==> config.mk <==
export PLATFORM = ihp-sg13g2
export DESIGN_NAME = change_dispenser
export DESIGN_NICKNAME = d
export VERILOG_FILES = /design/src/rtl/change_dispenser_pkg.sv /design/src/rtl/change_dispenser_coin_select.sv /design/src/rtl/change_dispenser.sv
export SDC_FILE = /design/constraint.sdc
export NUM_CORES = 1
export LEC_CHECK = 0
export BUFFER_PORTS_ARGS = -buffer_cell sg13g2_buf_2
export CORE_ASPECT_RATIO = 1.25
export CORE_UTILIZATION = 38
export DETAILED_ROUTE_END_ITERATION = 8
export GPL_TIMING_DRIVEN = 0
export SLEW_MARGIN = 20
export SYNTH_ARGS = -nofsm -noshare
export SYNTH_HDL_FRONTEND = slang
export SYNTH_HIERARCHICAL = 1
export SYNTH_SLANG_ARGS = --single-unit
==> constraint.sdc <==
create_clock -name clock -period 1.65 [get_ports clock]
set_clock_uncertainty 0.1 [all_clocks]
set_input_delay 0.165 -clock clock [delete_from_list [all_inputs] [get_ports clock]]
set_output_delay 0.165 -clock clock [all_outputs]
set_load 0.005 [all_outputs]
==> src/rtl/change_dispenser_pkg.sv <==
// Shared types and defaults for the change dispenser: report status codes,
// controller states and the default coin denominations.
package change_pkg;

  typedef enum logic [1:0] {
    OK       = 2'd0,
    EXACT    = 2'd1,
    COUGH_UP = 2'd2,
    SHORT    = 2'd3
  } status_t;

  typedef enum logic [1:0] {
    IDLE     = 2'd0,
    PICK     = 2'd1,
    DISPENSE = 2'd2,
    REPORT   = 2'd3
  } state_t;

  localparam int DEFAULT_NDENOM = 3;
  localparam int DEFAULT_DENOM_VAL [DEFAULT_NDENOM] = '{5, 3, 1};

  // Index width that stays legal even for a single denomination.
  function automatic int idx_width(input int n);
    return (n > 1) ? $clog2(n) : 1;
  endfunction

endpackage

==> src/rtl/change_dispenser_coin_select.sv <==
// Greedy coin choice: lowest-index (largest) denomination that fits in the
// outstanding amount and still has stock.
module coin_select
  import change_pkg::*;
#(
  parameter int W      = 8,
  parameter int NDENOM = 3,
  parameter int CNTW   = 4,
  parameter int IDXW   = idx_width(NDENOM),
  parameter logic [W-1:0] DENOM_VAL [NDENOM] = '{W'(DEFAULT_DENOM_VAL[0]),
                                                 W'(DEFAULT_DENOM_VAL[1]),
                                                 W'(DEFAULT_DENOM_VAL[2])}
) (
  input  logic [W-1:0]           rem,
  input  logic [NDENOM*CNTW-1:0] counts,
  output logic                   found,
  output logic [IDXW-1:0]        idx
);

  logic [NDENOM-1:0] eligible;

  genvar gi;
  generate
    for (gi = 0; gi < NDENOM; gi++) begin : g_elig
      assign eligible[gi] = (DENOM_VAL[gi] <= rem) &&
                            (counts[gi*CNTW +: CNTW] != '0);
    end
  endgenerate

  // Scan from the smallest coin upward so the largest eligible one wins.
  always_comb begin
    found = 1'b0;
    idx   = '0;
    for (int i = NDENOM - 1; i >= 0; i--) begin
      if (eligible[i]) begin
        found = 1'b1;
        idx   = IDXW'(i);
      end
    end
  end

endmodule

==> src/rtl/change_dispenser.sv <==
// Change dispenser: accepts cost/paid requests, hands out coins one at a time
// from a refillable per-denomination inventory, then reports the outcome.
module change_dispenser
  import change_pkg::*;
#(
  parameter int W          = 8,
  parameter int NDENOM     = 3,
  parameter logic [W-1:0] DENOM_VAL [NDENOM] = '{W'(DEFAULT_DENOM_VAL[0]),
                                                 W'(DEFAULT_DENOM_VAL[1]),
                                                 W'(DEFAULT_DENOM_VAL[2])},
  parameter int CNTW       = 4,
  parameter int INIT_COUNT = 3,
  parameter int MAX_COINS  = 15,
  localparam int IDXW      = idx_width(NDENOM)
) (
  input  logic                   clock,
  input  logic                   reset_L,
  input  logic                   req_valid,
  output logic                   req_ready,
  input  logic [W-1:0]           cost,
  input  logic [W-1:0]           paid,
  output logic                   coin_valid,
  input  logic                   coin_ready,
  output logic [IDXW-1:0]        coin_idx,
  output logic [W-1:0]           coin_value,
  output logic                   done_valid,
  output logic [1:0]             status,
  output logic [W-1:0]           remaining,
  input  logic                   refill_valid,
  input  logic [IDXW-1:0]        refill_idx,
  input  logic [CNTW-1:0]        refill_count,
  output logic [NDENOM*CNTW-1:0] inventory
);

  localparam int CCW = $clog2(MAX_COINS + 1);
  localparam logic [CNTW-1:0] CNT_MAX  = '1;
  localparam logic [CNTW-1:0] CNT_INIT = CNTW'(INIT_COUNT);

  state_t          state_q, state_d;
  status_t         status_q, status_d;
  logic [W-1:0]    rem_q, rem_d;
  logic [W-1:0]    remaining_q, remaining_d;
  logic [CCW-1:0]  coin_cnt_q, coin_cnt_d;
  logic [IDXW-1:0] coin_idx_q, coin_idx_d;
  logic [W-1:0]    coin_value_q, coin_value_d;
  logic [CNTW-1:0] count_q [NDENOM];
  logic [CNTW-1:0] count_d [NDENOM];

  logic            sel_found;
  logic [IDXW-1:0] sel_idx;
  logic            coin_fire;
  logic [W-1:0]    rem_after;
  logic [CCW-1:0]  cnt_after;

  assign coin_fire = (state_q == DISPENSE) && coin_ready;
  assign rem_after = rem_q - coin_value_q;
  assign cnt_after = coin_cnt_q + CCW'(1);

  // Inventory counters: refill and dispense may hit the same slot together.
  genvar gi;
  generate
    for (gi = 0; gi < NDENOM; gi++) begin : g_cnt
      logic          take;
      logic          add;
      logic [CNTW:0] sum;

      assign take = coin_fire && (coin_idx_q == IDXW'(gi));
      assign add  = refill_valid && (refill_idx == IDXW'(gi));

      always_comb begin
        sum = {1'b0, count_q[gi]}
            + (add ? {1'b0, refill_count} : {(CNTW+1){1'b0}})
            - {{CNTW{1'b0}}, take};
        count_d[gi] = sum[CNTW] ? CNT_MAX : sum[CNTW-1:0];
      end

      always_ff @(posedge clock or negedge reset_L) begin
        if (!reset_L) begin
          count_q[gi] <= CNT_INIT;
        end else begin
          count_q[gi] <= count_d[gi];
        end
      end

      assign inventory[gi*CNTW +: CNTW] = count_q[gi];
    end
  endgenerate

  coin_select #(
    .W         (W),
    .NDENOM    (NDENOM),
    .CNTW      (CNTW),
    .IDXW      (IDXW),
    .DENOM_VAL (DENOM_VAL)
  ) u_coin_select (
    .rem    (rem_q),
    .counts (inventory),
    .found  (sel_found),
    .idx    (sel_idx)
  );

  always_ff @(posedge clock or negedge reset_L) begin
    if (!reset_L) begin
      state_q      <= IDLE;
      status_q     <= OK;
      rem_q        <= '0;
      remaining_q  <= '0;
      coin_cnt_q   <= '0;
      coin_idx_q   <= '0;
      coin_value_q <= '0;
    end else begin
      state_q      <= state_d;
      status_q     <= status_d;
      rem_q        <= rem_d;
      remaining_q  <= remaining_d;
      coin_cnt_q   <= coin_cnt_d;
      coin_idx_q   <= coin_idx_d;
      coin_value_q <= coin_value_d;
    end
  end

  always_comb begin
    state_d      = state_q;
    status_d     = status_q;
    rem_d        = rem_q;
    remaining_d  = remaining_q;
    coin_cnt_d   = coin_cnt_q;
    coin_idx_d   = coin_idx_q;
    coin_value_d = coin_value_q;

    unique case (state_q)
      IDLE: begin
        if (req_valid) begin
          coin_cnt_d = '0;
          if (paid < cost) begin
            state_d     = REPORT;
            status_d    = COUGH_UP;
            remaining_d = cost - paid;
          end else if (paid == cost) begin
            state_d     = REPORT;
            status_d    = (paid != '0) ? EXACT : OK;
            remaining_d = '0;
          end else begin
            rem_d   = paid - cost;
            state_d = PICK;
          end
        end
      end

      PICK: begin
        if (sel_found) begin
          coin_idx_d   = sel_idx;
          coin_value_d = DENOM_VAL[sel_idx];
          state_d      = DISPENSE;
        end else begin
          state_d     = REPORT;
          status_d    = (rem_q == '0) ? OK : SHORT;
          remaining_d = rem_q;
        end
      end

      DISPENSE: begin
        if (coin_ready) begin
          rem_d      = rem_after;
          coin_cnt_d = cnt_after;
          // Coin budget exhausted with value still owed: give up here.
          if ((cnt_after == CCW'(MAX_COINS)) && (rem_after != '0)) begin
            state_d     = REPORT;
            status_d    = SHORT;
            remaining_d = rem_after;
          end else begin
            state_d = PICK;
          end
        end
      end

      REPORT: begin
        state_d = IDLE;
      end

      default: begin
        state_d = IDLE;
      end
    endcase
  end

  assign req_ready  = (state_q == IDLE);
  assign coin_valid = (state_q == DISPENSE);
  assign done_valid = (state_q == REPORT);
  assign coin_idx   = coin_idx_q;
  assign coin_value = coin_value_q;
  assign status     = status_q;
  assign remaining  = remaining_q;

endmodule

==> results of run 1 <==
==> registers in the layout, summed over array words and instances (netlist names) <==
name	count
remaining	8
coin_value	3
state_q	2
rem_q	8
coin_idx	2
coin_cnt_q	4
inventory	12
status	2
==> cell usage after synthesis (12+ instances only) <==
| master | count | area [um2] |
|---|---|---|
| xor2_1 | 12 | 174 |
| a22oi_1 | 13 | 141 |
| dfrbpq_1 | 41 | 2010 |
| xnor2_1 | 28 | 406 |
| nand2b_1 | 20 | 181 |
| nand2_1 | 52 | 377 |
| and2_1 | 13 | 118 |
| nor3_1 | 14 | 127 |
| a21oi_1 | 32 | 290 |
| nor2b_1 | 24 | 218 |
| o21ai_1 | 58 | 526 |
| inv_1 | 28 | 152 |
| mux2_1 | 19 | 345 |
| a21o_1 | 12 | 152 |
| buf_1 | 21 | 152 |
| nor2_1 | 53 | 385 |
| nand3_1 | 16 | 145 |
==> timing repair <==
action	CTS	global route
pin swaps	23	36
endpoints found under the setup margin	31	30
setup buffers	22	33
resized for setup	28	35
==> layout make-up <==
| cell class | instances | area (um2) | share of cell area, % |
|---|---|---|---|
| multi-input combinational | 431 | 4550 | 53.6 |
| sequential | 41 | 2020 | 23.8 |
| timing repair buffer | 116 | 1090 | 12.8 |
| buffer | 33 | 383 | 4.51 |
| clock buffer | 9 | 212 | 2.50 |
| inverter | 28 | 161 | 1.90 |
| clock inverter | 7 | 38.1 | 0.449 |
| tie | 5 | 36.3 | 0.427 |
==> cells by family (layout without fill, tap and decap cells) <==
group,Yosys count,count (layout)
buf+inv,64,193
mux,19,19
simple gates,248,248
other cells,1,5
compound gates,124,124
flops,41,41
xor+xnor,40,40
==> metrics by stage <==
step | setup WS, ns | power, mW | setup TNS (ns)
after floorplan | 0.0629 | 3.94 | 0
after global placement | -0.182 | 4.61 | -2.85
after detailed placement | -0.587 | 4.71 | -10.92
after CTS | 0.00426 | 5.56 | 0
after global routing | -0.140 | 6.18 | -1.23
final | -0.0244 | 5.80 | -0.0496
==> critical path, cell delays in order (launching register included) <==
cell and delay, ns:
dfrbpq_1 0.18, buf_8 0.08, nand3b_1 0.10, buf_4 0.10, nor3_2 0.16, o21ai_1 0.13, a221oi_1 0.23, nor3_2 0.14
mux2_1 0.15, o21ai_1 0.09, a21oi_1 0.08
==> worst paths after layout <==
check                                       start  slack, ns  cells past startpoint                       to
max in group asynchronous                 reset_L       0.57                      4     rem_q[3]$_DFFE_PN0P_
max reg2reg                state_q[0]$_DFFE_PN0P_      -0.02                     10  inventory[11]$_DFF_PN0_
min                                     req_valid       0.07                      3   state_q[1]$_DFFE_PN0P_
max                        state_q[0]$_DFFE_PN0P_      -0.02                     10  inventory[11]$_DFF_PN0_
min reg2reg                  rem_q[2]$_DFFE_PN0P_       0.19                      2     rem_q[2]$_DFFE_PN0P_
min in group asynchronous                 reset_L       0.28                      2   inventory[0]$_DFF_PN1_
==> power by group <==
part / internal, mW / total (mW) / switching (mW)
registers: 1.98 / 2.23 / 0.250
logic: 1.38 / 2.87 / 1.49
clock network: 0.414 / 0.696 / 0.281
total: 3.77 / 5.80 / 2.03
==> metal layers <==
layer / vias up / GRT usage [%]
Metal1: 2131 / -
Metal2: 1905 / 19.7
Metal3: 167 / 10.2
Metal4: 0 / 0
Metal5: - / 0
==> results.json, run 1 <==
{
  "highest_layer": "Metal4",
  "violations": "negative setup slack",
  "numPortBuffers": 47,
  "synth-xor-area-share_pct": 8.30,
  "nNetsFinal": 692,
  "final_common_cell": "buf_1",
  "start_kind": "flip-flop",
  "max_cap_violations": 0,
  "hold_ws_ns": 0.0727,
  "arrival_ns": 1.62,
  "yosysWarnings": 4,
  "fanout_violations": 0,
  "clk_pin_slew_ns": 0.03,
  "synth_comb_area_leader": "simple AND/OR/NAND/NOR gates",
  "fin_ws_ns": -0.0244,
  "grt_max_degree": 9,
  "htreeDepth": 3,
  "viasPerCell": 6.27,
  "power_leakage_nw": 624,
  "min_path_type": "primary input to flip-flop",
  "fmax_mhz": 597,
  "core_area_mm2": 0.0178,
  "insertedDiodeCount": 0,
  "rows": 39,
  "clock_latency_ns": 0.17,
  "worst_pin_slew_ns": 0.291,
  "stdcell_area_mm2": 0.00849,
  "synth.distinct_cells": 38,
  "synthMuxAreaShare_pct": 4.93,
  "layout_common_cells": "buf_1 (70), buf_2 (60), o21ai_1 (58)",
  "layout_min_cycle_time_ns": 1.67,
  "syn_to_final_growth_pct": 21.4,
  "gr-usage-all-layers_pct": 7.22,
  "synth_compound_area_share_pct": 17.7,
  "endpoint_kind": "flip-flop",
  "tap-cell-count": 0,
  "chipHeight_um": 187,
  "slew_headroom_pct": 88.4,
  "antenna_found_initial": 0,
  "worst-path-max-fanout": 6,
  "wirelength_metal2_mm": 8.88,
  "postCtsHoldBufs": 0,
  "gp_congestion": 0.511,
  "rsz0062_at_grt": "yes",
  "route.metal3.wl_mm": 6.30,
  "dieArea_mm2": 0.0292,
  "final_cells": 670,
  "drive_gt1_share_pct": 21.5,
  "drc_errors": 0,
  "dp.cells": 604,
  "cts_tree": "done",
  "wirelength_mm": 16.1,
  "netlist_instances": 537,
  "outcome": "complete, but fails checks",
  "slew_violations": 0,
  "initial_core_util_pct": 39.2,
  "finalSetupViolCount": 3,
  "synthesis.area_mm2": 0.00700,
  "fillers": 1110,
  "syn_avg_cell_area_um2": 13.0,
  "dp_hpwl_mm": 12.3,
  "fin_util_pct": 47.6,
  "first_global_vias": 3936,
  "drtAntennaViolNets": 0,
  "hold_viol": 0,
  "chipWidth_um": 156,
  "vias": 4203,
  "drt_iter0_drc": 263,
  "crit_required_ns": 1.60,
  "ir_drop_uv": 7190,
  "first_pass_iters": 4,
  "wl_per_cell_um": 24.0,
  "pwr_density_cell_mw_per_mm2": 683,
  "place_area_mm2": 0.00757,
  "ios": 62,
  "gr-total-overflow": 0,
  "cts.sinks": 41,
  "synth-seq-cells": 41,
  "wl_metal4_um": 908,
  "cts_buffers": 9,
  "synth-simple-area-share_pct": 32.0,
  "grt_first_pass_wirelength_mm": 24.5,
  "worst-setup-path-type": "flip-flop to flip-flop",
  "cts_root_buf": "buf_8",
  "clk_path_buf_depth": 2,
  "period_share_pct": 101,
  "synth-main-ff-cell": "dfrbpq_1",
  "seq_area_frac_synth_pct": 28.7
}
(Power assumes the default switching activity.)
==> run 2, diff against run 1 <==
--- a/config.mk
+++ b/config.mk
@@ -10,6 +10,7 @@
 export CORE_UTILIZATION = 38
 export DETAILED_ROUTE_END_ITERATION = 8
 export GPL_TIMING_DRIVEN = 0
+export PLACE_DENSITY = 0.62
 export SLEW_MARGIN = 20
 export SYNTH_ARGS = -nofsm -noshare
 export SYNTH_HDL_FRONTEND = slang
==> constraint.sdc (replaced) <==
create_clock -name clock -period 2.1 [get_ports clock]
set_clock_uncertainty 0.1 [all_clocks]
set_input_delay 0.21 -clock clock [delete_from_list [all_inputs] [get_ports clock]]
set_output_delay 0.21 -clock clock [all_outputs]
set_load 0.005 [all_outputs]
==> run 2 against run 1 <==
The run now ends clean; critical path depth is 2 higher; sequential power is 23% lower; via count is 7.4% lower; clock power is 21% lower; non-clock buffer count is 45 lower; power is 27% lower.
==> results.json, run 2 (same netlist as run 1, synthesis figures left out) <==
{
  "worst-path-max-fanout": 8,
  "first_pass_iters": 4,
  "syn_to_final_growth_pct": 12.3,
  "cts_buffers": 9,
  "wirelength_metal2_mm": 8.60,
  "numPortBuffers": 47,
  "wl_per_cell_um": 24.5,
  "place_area_mm2": 0.00758,
  "grt_max_degree": 9,
  "min_path_type": "primary input to flip-flop",
  "rsz0062_at_grt": "no",
  "power_leakage_nw": 655,
  "outcome": "finished, final reports clean",
  "slew_violations": 0,
  "cts.sinks": 41,
  "pwr_density_cell_mw_per_mm2": 541,
  "fmax_mhz": 514,
  "start_kind": "primary input",
  "fanout_violations": 0,
  "wirelength_mm": 15.3,
  "slew_headroom_pct": 84.7,
  "hold_viol": 0,
  "max_stage_delay_ns": 0.20,
  "clk_path_buf_depth": 2,
  "crit_required_ns": 2.06,
  "chipWidth_um": 156,
  "grt_first_pass_wirelength_mm": 24.0,
  "vias": 3890,
  "cts_root_buf": "buf_8",
  "arrival_ns": 1.90,
  "gp_congestion": 0.507,
  "drc_errors": 0,
  "clk_pin_slew_ns": 0.03,
  "highest_layer": "Metal4",
  "dp.cells": 605,
  "max_cap_violations": 0,
  "dp_hpwl_mm": 12.5,
  "cp_num_buf_inv": 4,
  "drive_gt1_share_pct": 14.4,
  "finalSetupViolCount": 0,
  "fillers": 1156,
  "ir_drop_uv": 4770,
  "cts_tree": "done",
  "route.metal3.wl_mm": 6.17,
  "core_area_mm2": 0.0178,
  "antenna_found_initial": 0,
  "stdcell_area_mm2": 0.00786,
  "tns_ns": 0,
  "initial_core_util_pct": 39.2,
  "multiInputGateArea_mm2": 0.00441,
  "worst_pin_slew_ns": 0.382,
  "period_share_pct": 92.6,
  "ff_latch_area_mm2": 0.00201,
  "ios": 62,
  "first_global_vias": 3772,
  "nNetsFinal": 647,
  "dieArea_mm2": 0.0292,
  "final_cells": 625,
  "gr-usage-all-layers_pct": 7.16,
  "insertedDiodeCount": 0,
  "endpoint_kind": "flip-flop",
  "wl_metal4_um": 513,
  "tap-cell-count": 0,
  "htreeDepth": 3,
  "critPathSlowestCell": "nor4_2",
  "clock_latency_ns": 0.17,
  "rows": 39,
  "largest_reg_flops": 12,
  "drtAntennaViolNets": 0,
  "worst-setup-path-type": "primary input to flip-flop",
  "postCtsHoldBufs": 0,
  "layout_min_cycle_time_ns": 1.94,
  "crit_family": "compound AO/OA/AOI/OAI gates",
  "finalPower_mw": 4.25,
  "chipHeight_um": 187,
  "layout_common_cells": "o21ai_1 (58), nor2_1 (53), buf_2 (52), nand2_1 (52)",
  "final_common_cell": "o21ai_1",
  "drt_iter0_drc": 223,
  "gr-total-overflow": 0,
  "worstPathCellList": "buf_16 -> buf_1 -> xor2_1 -> or2_2 -> nor4_2 -> a21o_2 -> o21ai_1 -> a21o_2 -> buf_8 -> buf_1 -> a221oi_1 -> a21o_1",
  "viasPerCell": 6.22
}
-- run 2: changes by cell type in the layout (fill, tap and decap cells not counted), sizes merged --
cell / change
buf: -45
-- run 2: final cells by class --
type / count / area share, %
Buffer: 36 / 5.40
Multi-Input combinational cell: 431 / 56.1
Timing Repair Buffer: 68 / 7.39
Clock buffer: 9 / 2.70
Sequential cell: 41 / 25.6
Inverter: 28 / 1.94
Clock inverter: 7 / 0.485
Tie cell: 5 / 0.462
-- run 2: worst reg2reg max path: stages, from the launching register on --
cell	delay, ns
dfrbpq_1	0.19
buf_8	0.08
buf_1	0.16
nand3b_1	0.12
buf_4	0.11
nor3_1	0.23
or2_1	0.16
a21o_1	0.13
nand3_1	0.13
nand4_1	0.08
nand3_1	0.14
nor3_1	0.13
-- run 2: timing repair --
item                       CTS  global route
setup endpoints to repair    0            14
gates resized for setup      0             1
setup buffers                0             4
-- run 2: stage by stage --
stage	worst slack (ns)	utilization (%)	hold WS (ns)
after floorplan	0.468	-	0.187
after global placement	0.211	41.8	0.208
after detailed placement	-0.165	42.5	0.195
after CTS	0.0134	43.9	0.0965
after global routing	0.00526	44.1	0.112
final	0.155	44.1	0.113
-- run 2: worst paths after layout --
path                                   startpoint  slack [ns]  depth (start not counted)                      to
max                                       paid[6]        0.16                         12    rem_q[6]$_DFFE_PN0P_
min                                     req_valid        0.11                          3  state_q[1]$_DFFE_PN0P_
max reg2reg                state_q[1]$_DFFE_PN0P_        0.20                         11  inventory[4]$_DFF_PN1_
min reg2reg                  rem_q[2]$_DFFE_PN0P_        0.20                          2    rem_q[2]$_DFFE_PN0P_
max in group asynchronous                 reset_L        1.04                          4    rem_q[6]$_DFFE_PN0P_
min in group asynchronous                 reset_L        0.28                          2  inventory[2]$_DFF_PN0_
-- run 2: report_power, final --
part	internal, mW	switching (mW)
logic	0.905	1.08
clock network	0.325	0.226
registers	1.54	0.179
total	2.77	1.48
-- run 2: per-layer routing --
layer | vias up | GRT usage [%]
Metal5 | - | 0
Metal3 | 79 | 10.1
Metal4 | 0 | 0
Metal2 | 1778 | 19.6
Metal1 | 2033 | -
==> run 3, diff against run 2 <==
--- a/config.mk
+++ b/config.mk
@@ -8,6 +8,7 @@
 export BUFFER_PORTS_ARGS = -buffer_cell sg13g2_buf_2
 export CORE_ASPECT_RATIO = 1.25
 export CORE_UTILIZATION = 38
+export CTS_BUF_LIST = sg13g2_buf_4
 export DETAILED_ROUTE_END_ITERATION = 8
 export GPL_TIMING_DRIVEN = 0
 export PLACE_DENSITY = 0.62
==> constraint.sdc (replaced) <==
create_clock -name clock -period 1.8 [get_ports clock]
set_clock_uncertainty 0.1 [all_clocks]
set_input_delay 0.18 -clock clock [delete_from_list [all_inputs] [get_ports clock]]
set_output_delay 0.18 -clock clock [all_outputs]
set_load 0.005 [all_outputs]
==> run 3 against run 2 <==
Final area rose by 2.1%; combinational power grew 24%; largest cell class unchanged; sequential power grew 17%; routed wire length up 2.5%; utilization is 0.92 points higher; die area unchanged; highest routed layer unchanged; sequential share of layout area decreased by 0.48 points.
==> results.json, run 3 (same netlist as run 1, synthesis figures left out) <==
{
  "ios": 62,
  "power_leakage_nw": 642,
  "layout_common_cells": "o21ai_1 (58), buf_2 (56), nor2_1 (51)",
  "gr-total-overflow": 0,
  "chipHeight_um": 187,
  "start_kind": "flip-flop",
  "hold_ws_ns": 0.0219,
  "switching_share_pct": 36.1,
  "wirelength_mm": 15.7,
  "worst_pin_slew_ns": 0.303,
  "cts_buffers": 9,
  "fmax_mhz": 592,
  "tap-cell-count": 0,
  "cp_num_buf_inv": 6,
  "max_stage_delay_ns": 0.20,
  "clkPwrFrac_pct": 8.7,
  "endpoint_kind": "flip-flop",
  "drt_iter0_drc": 253,
  "largest_reg_flops": 12,
  "core_area_mm2": 0.0178,
  "period_share_pct": 93.8,
  "outcome": "finished, final reports clean",
  "crit_required_ns": 1.81,
  "vias": 4005,
  "finalSetupViolCount": 0,
  "worst-path-max-fanout": 8,
  "chipWidth_um": 156,
  "worst-setup-path-type": "flip-flop to flip-flop",
  "sequentialPowerShare_pct": 41.2,
  "drc_errors": 0,
  "stdcell_area_mm2": 0.00802,
  "slew_violations": 0,
  "cts_tree": "done",
  "htreeDepth": 3,
  "initial_core_util_pct": 39.2,
  "cts.sinks": 41,
  "fanout_violations": 0,
  "p_comb_share_pct": 50.1,
  "final_common_cell": "o21ai_1",
  "max_cap_violations": 0,
  "min_path_type": "primary input to flip-flop",
  "first_global_vias": 3780,
  "layout_min_cycle_time_ns": 1.69,
  "pwr_density_cell_mw_per_mm2": 610,
  "cp_common_cell": "buf_1",
  "dp_hpwl_mm": 12.5,
  "numPortBuffers": 47,
  "dieArea_mm2": 0.0292,
  "first_pass_iters": 4,
  "wl_per_cell_um": 24.5,
  "pre_cts_ws_ns": -0.435,
  "gp_congestion": 0.507,
  "nNetsFinal": 662,
  "fillers": 1156,
  "grt_first_pass_wirelength_mm": 24.2,
  "critPathSlowestCell": "buf_1",
  "grt_max_degree": 9,
  "fin_ws_ns": 0.112,
  "clk_pin_slew_ns": 0.05,
  "syn_to_final_growth_pct": 14.6,
  "tns_ns": 0,
  "clock_latency_ns": 0.23,
  "gr-usage-all-layers_pct": 7.21,
  "insertedDiodeCount": 0,
  "p_sw_mw": 1.77,
  "worstPathCellList": "buf_8 -> buf_8 -> nand2b_1 -> buf_1 -> buf_1 -> buf_1 -> buf_1 -> o21ai_1 -> a22oi_1 -> o21ai_1 -> mux2_1",
  "rows": 39,
  "drtAntennaViolNets": 0,
  "arrival_ns": 1.70,
  "crit_family": "buffers and inverters",
  "antenna_found_initial": 0,
  "cts_root_buf": "buf_4",
  "ir_drop_uv": 5780,
  "slew_headroom_pct": 87.9,
  "intPower_mw": 3.13,
  "viasPerCell": 6.26,
  "hold_viol": 0,
  "place_area_mm2": 0.00758,
  "drive_gt1_share_pct": 17.8,
  "clk_path_buf_depth": 2
}
==> run 3: repair_timing <==
item                       CTS  global route
setup buffers                4            15
pin swaps                    4            23
hold buffers                 0             0
setup endpoints to repair   25            27
gates resized for setup      7            20
==> run 3: routing by layer <==
metal / wire, um / GRT usage [%] / up-vias
Metal5: 0 / 0 / -
Metal1: - / - / 2061
Metal2: 8740 / 19.8 / 1832
Metal3: 6290 / 10.2 / 112
Metal4: 646 / 0 / 0
==> run 3: layout make-up <==
cell class	count	area, um2	share of cell area [%]
Multi-Input combinational cell	431	4490	56.0
Clock buffer	9	131	1.63
Clock inverter	7	38.1	0.475
Inverter	28	158	1.97
Timing Repair Buffer	83	729	9.09
Tie cell	5	36.3	0.452
Buffer	36	425	5.29
Sequential cell	41	2010	25.1
==> run 3: worst paths after layout <==
path                                        start                       end  slack [ns]  cells after the start
max                        state_q[1]$_DFFE_PN0P_  remaining[5]$_DFFE_PN0P_        0.11                     11
min in group asynchronous                 reset_L    inventory[2]$_DFF_PN0_        0.20                      2
min reg2reg                  rem_q[2]$_DFFE_PN0P_      rem_q[2]$_DFFE_PN0P_        0.21                      2
max reg2reg                state_q[1]$_DFFE_PN0P_  remaining[5]$_DFFE_PN0P_        0.11                     11
max in group asynchronous                 reset_L      rem_q[6]$_DFFE_PN0P_        0.82                      4
min                                     req_valid    state_q[1]$_DFFE_PN0P_        0.02                      3
==> run 3: power groups by stage <==
stage / Sequential (mW) / Combinational, mW / Clock, mW
global route: 2.05 / 2.71 / 0.473
finish: 2.02 / 2.45 / 0.426
detailed placement: 2.02 / 2.31 / 0
floorplan: 1.97 / 1.64 / 0
CTS: 2.01 / 2.33 / 0.438
global placement: 2.03 / 2.21 / 0
==> run 3: per-stage QoR <==
step | util [%] | power (mW) | instances
2_1_floorplan | - | 3.61 | 541
3_3_place_gp | 41.8 | 4.24 | 588
3_5_place_dp | 42.5 | 4.33 | 605
4_1_cts | 43.8 | 4.78 | 625
5_1_grt | 45.0 | 5.24 | 640
6_report | 45.0 | 4.90 | 640
==> run 3: worst register-to-register path: cells and delay by family, from the launching register on <==
kind / cells / stage delay, ns
compound gates: 3 / 0.33
buf+inv: 6 / 0.80
flops: 1 / 0.19
mux: 1 / 0.12
simple gates: 1 / 0.04
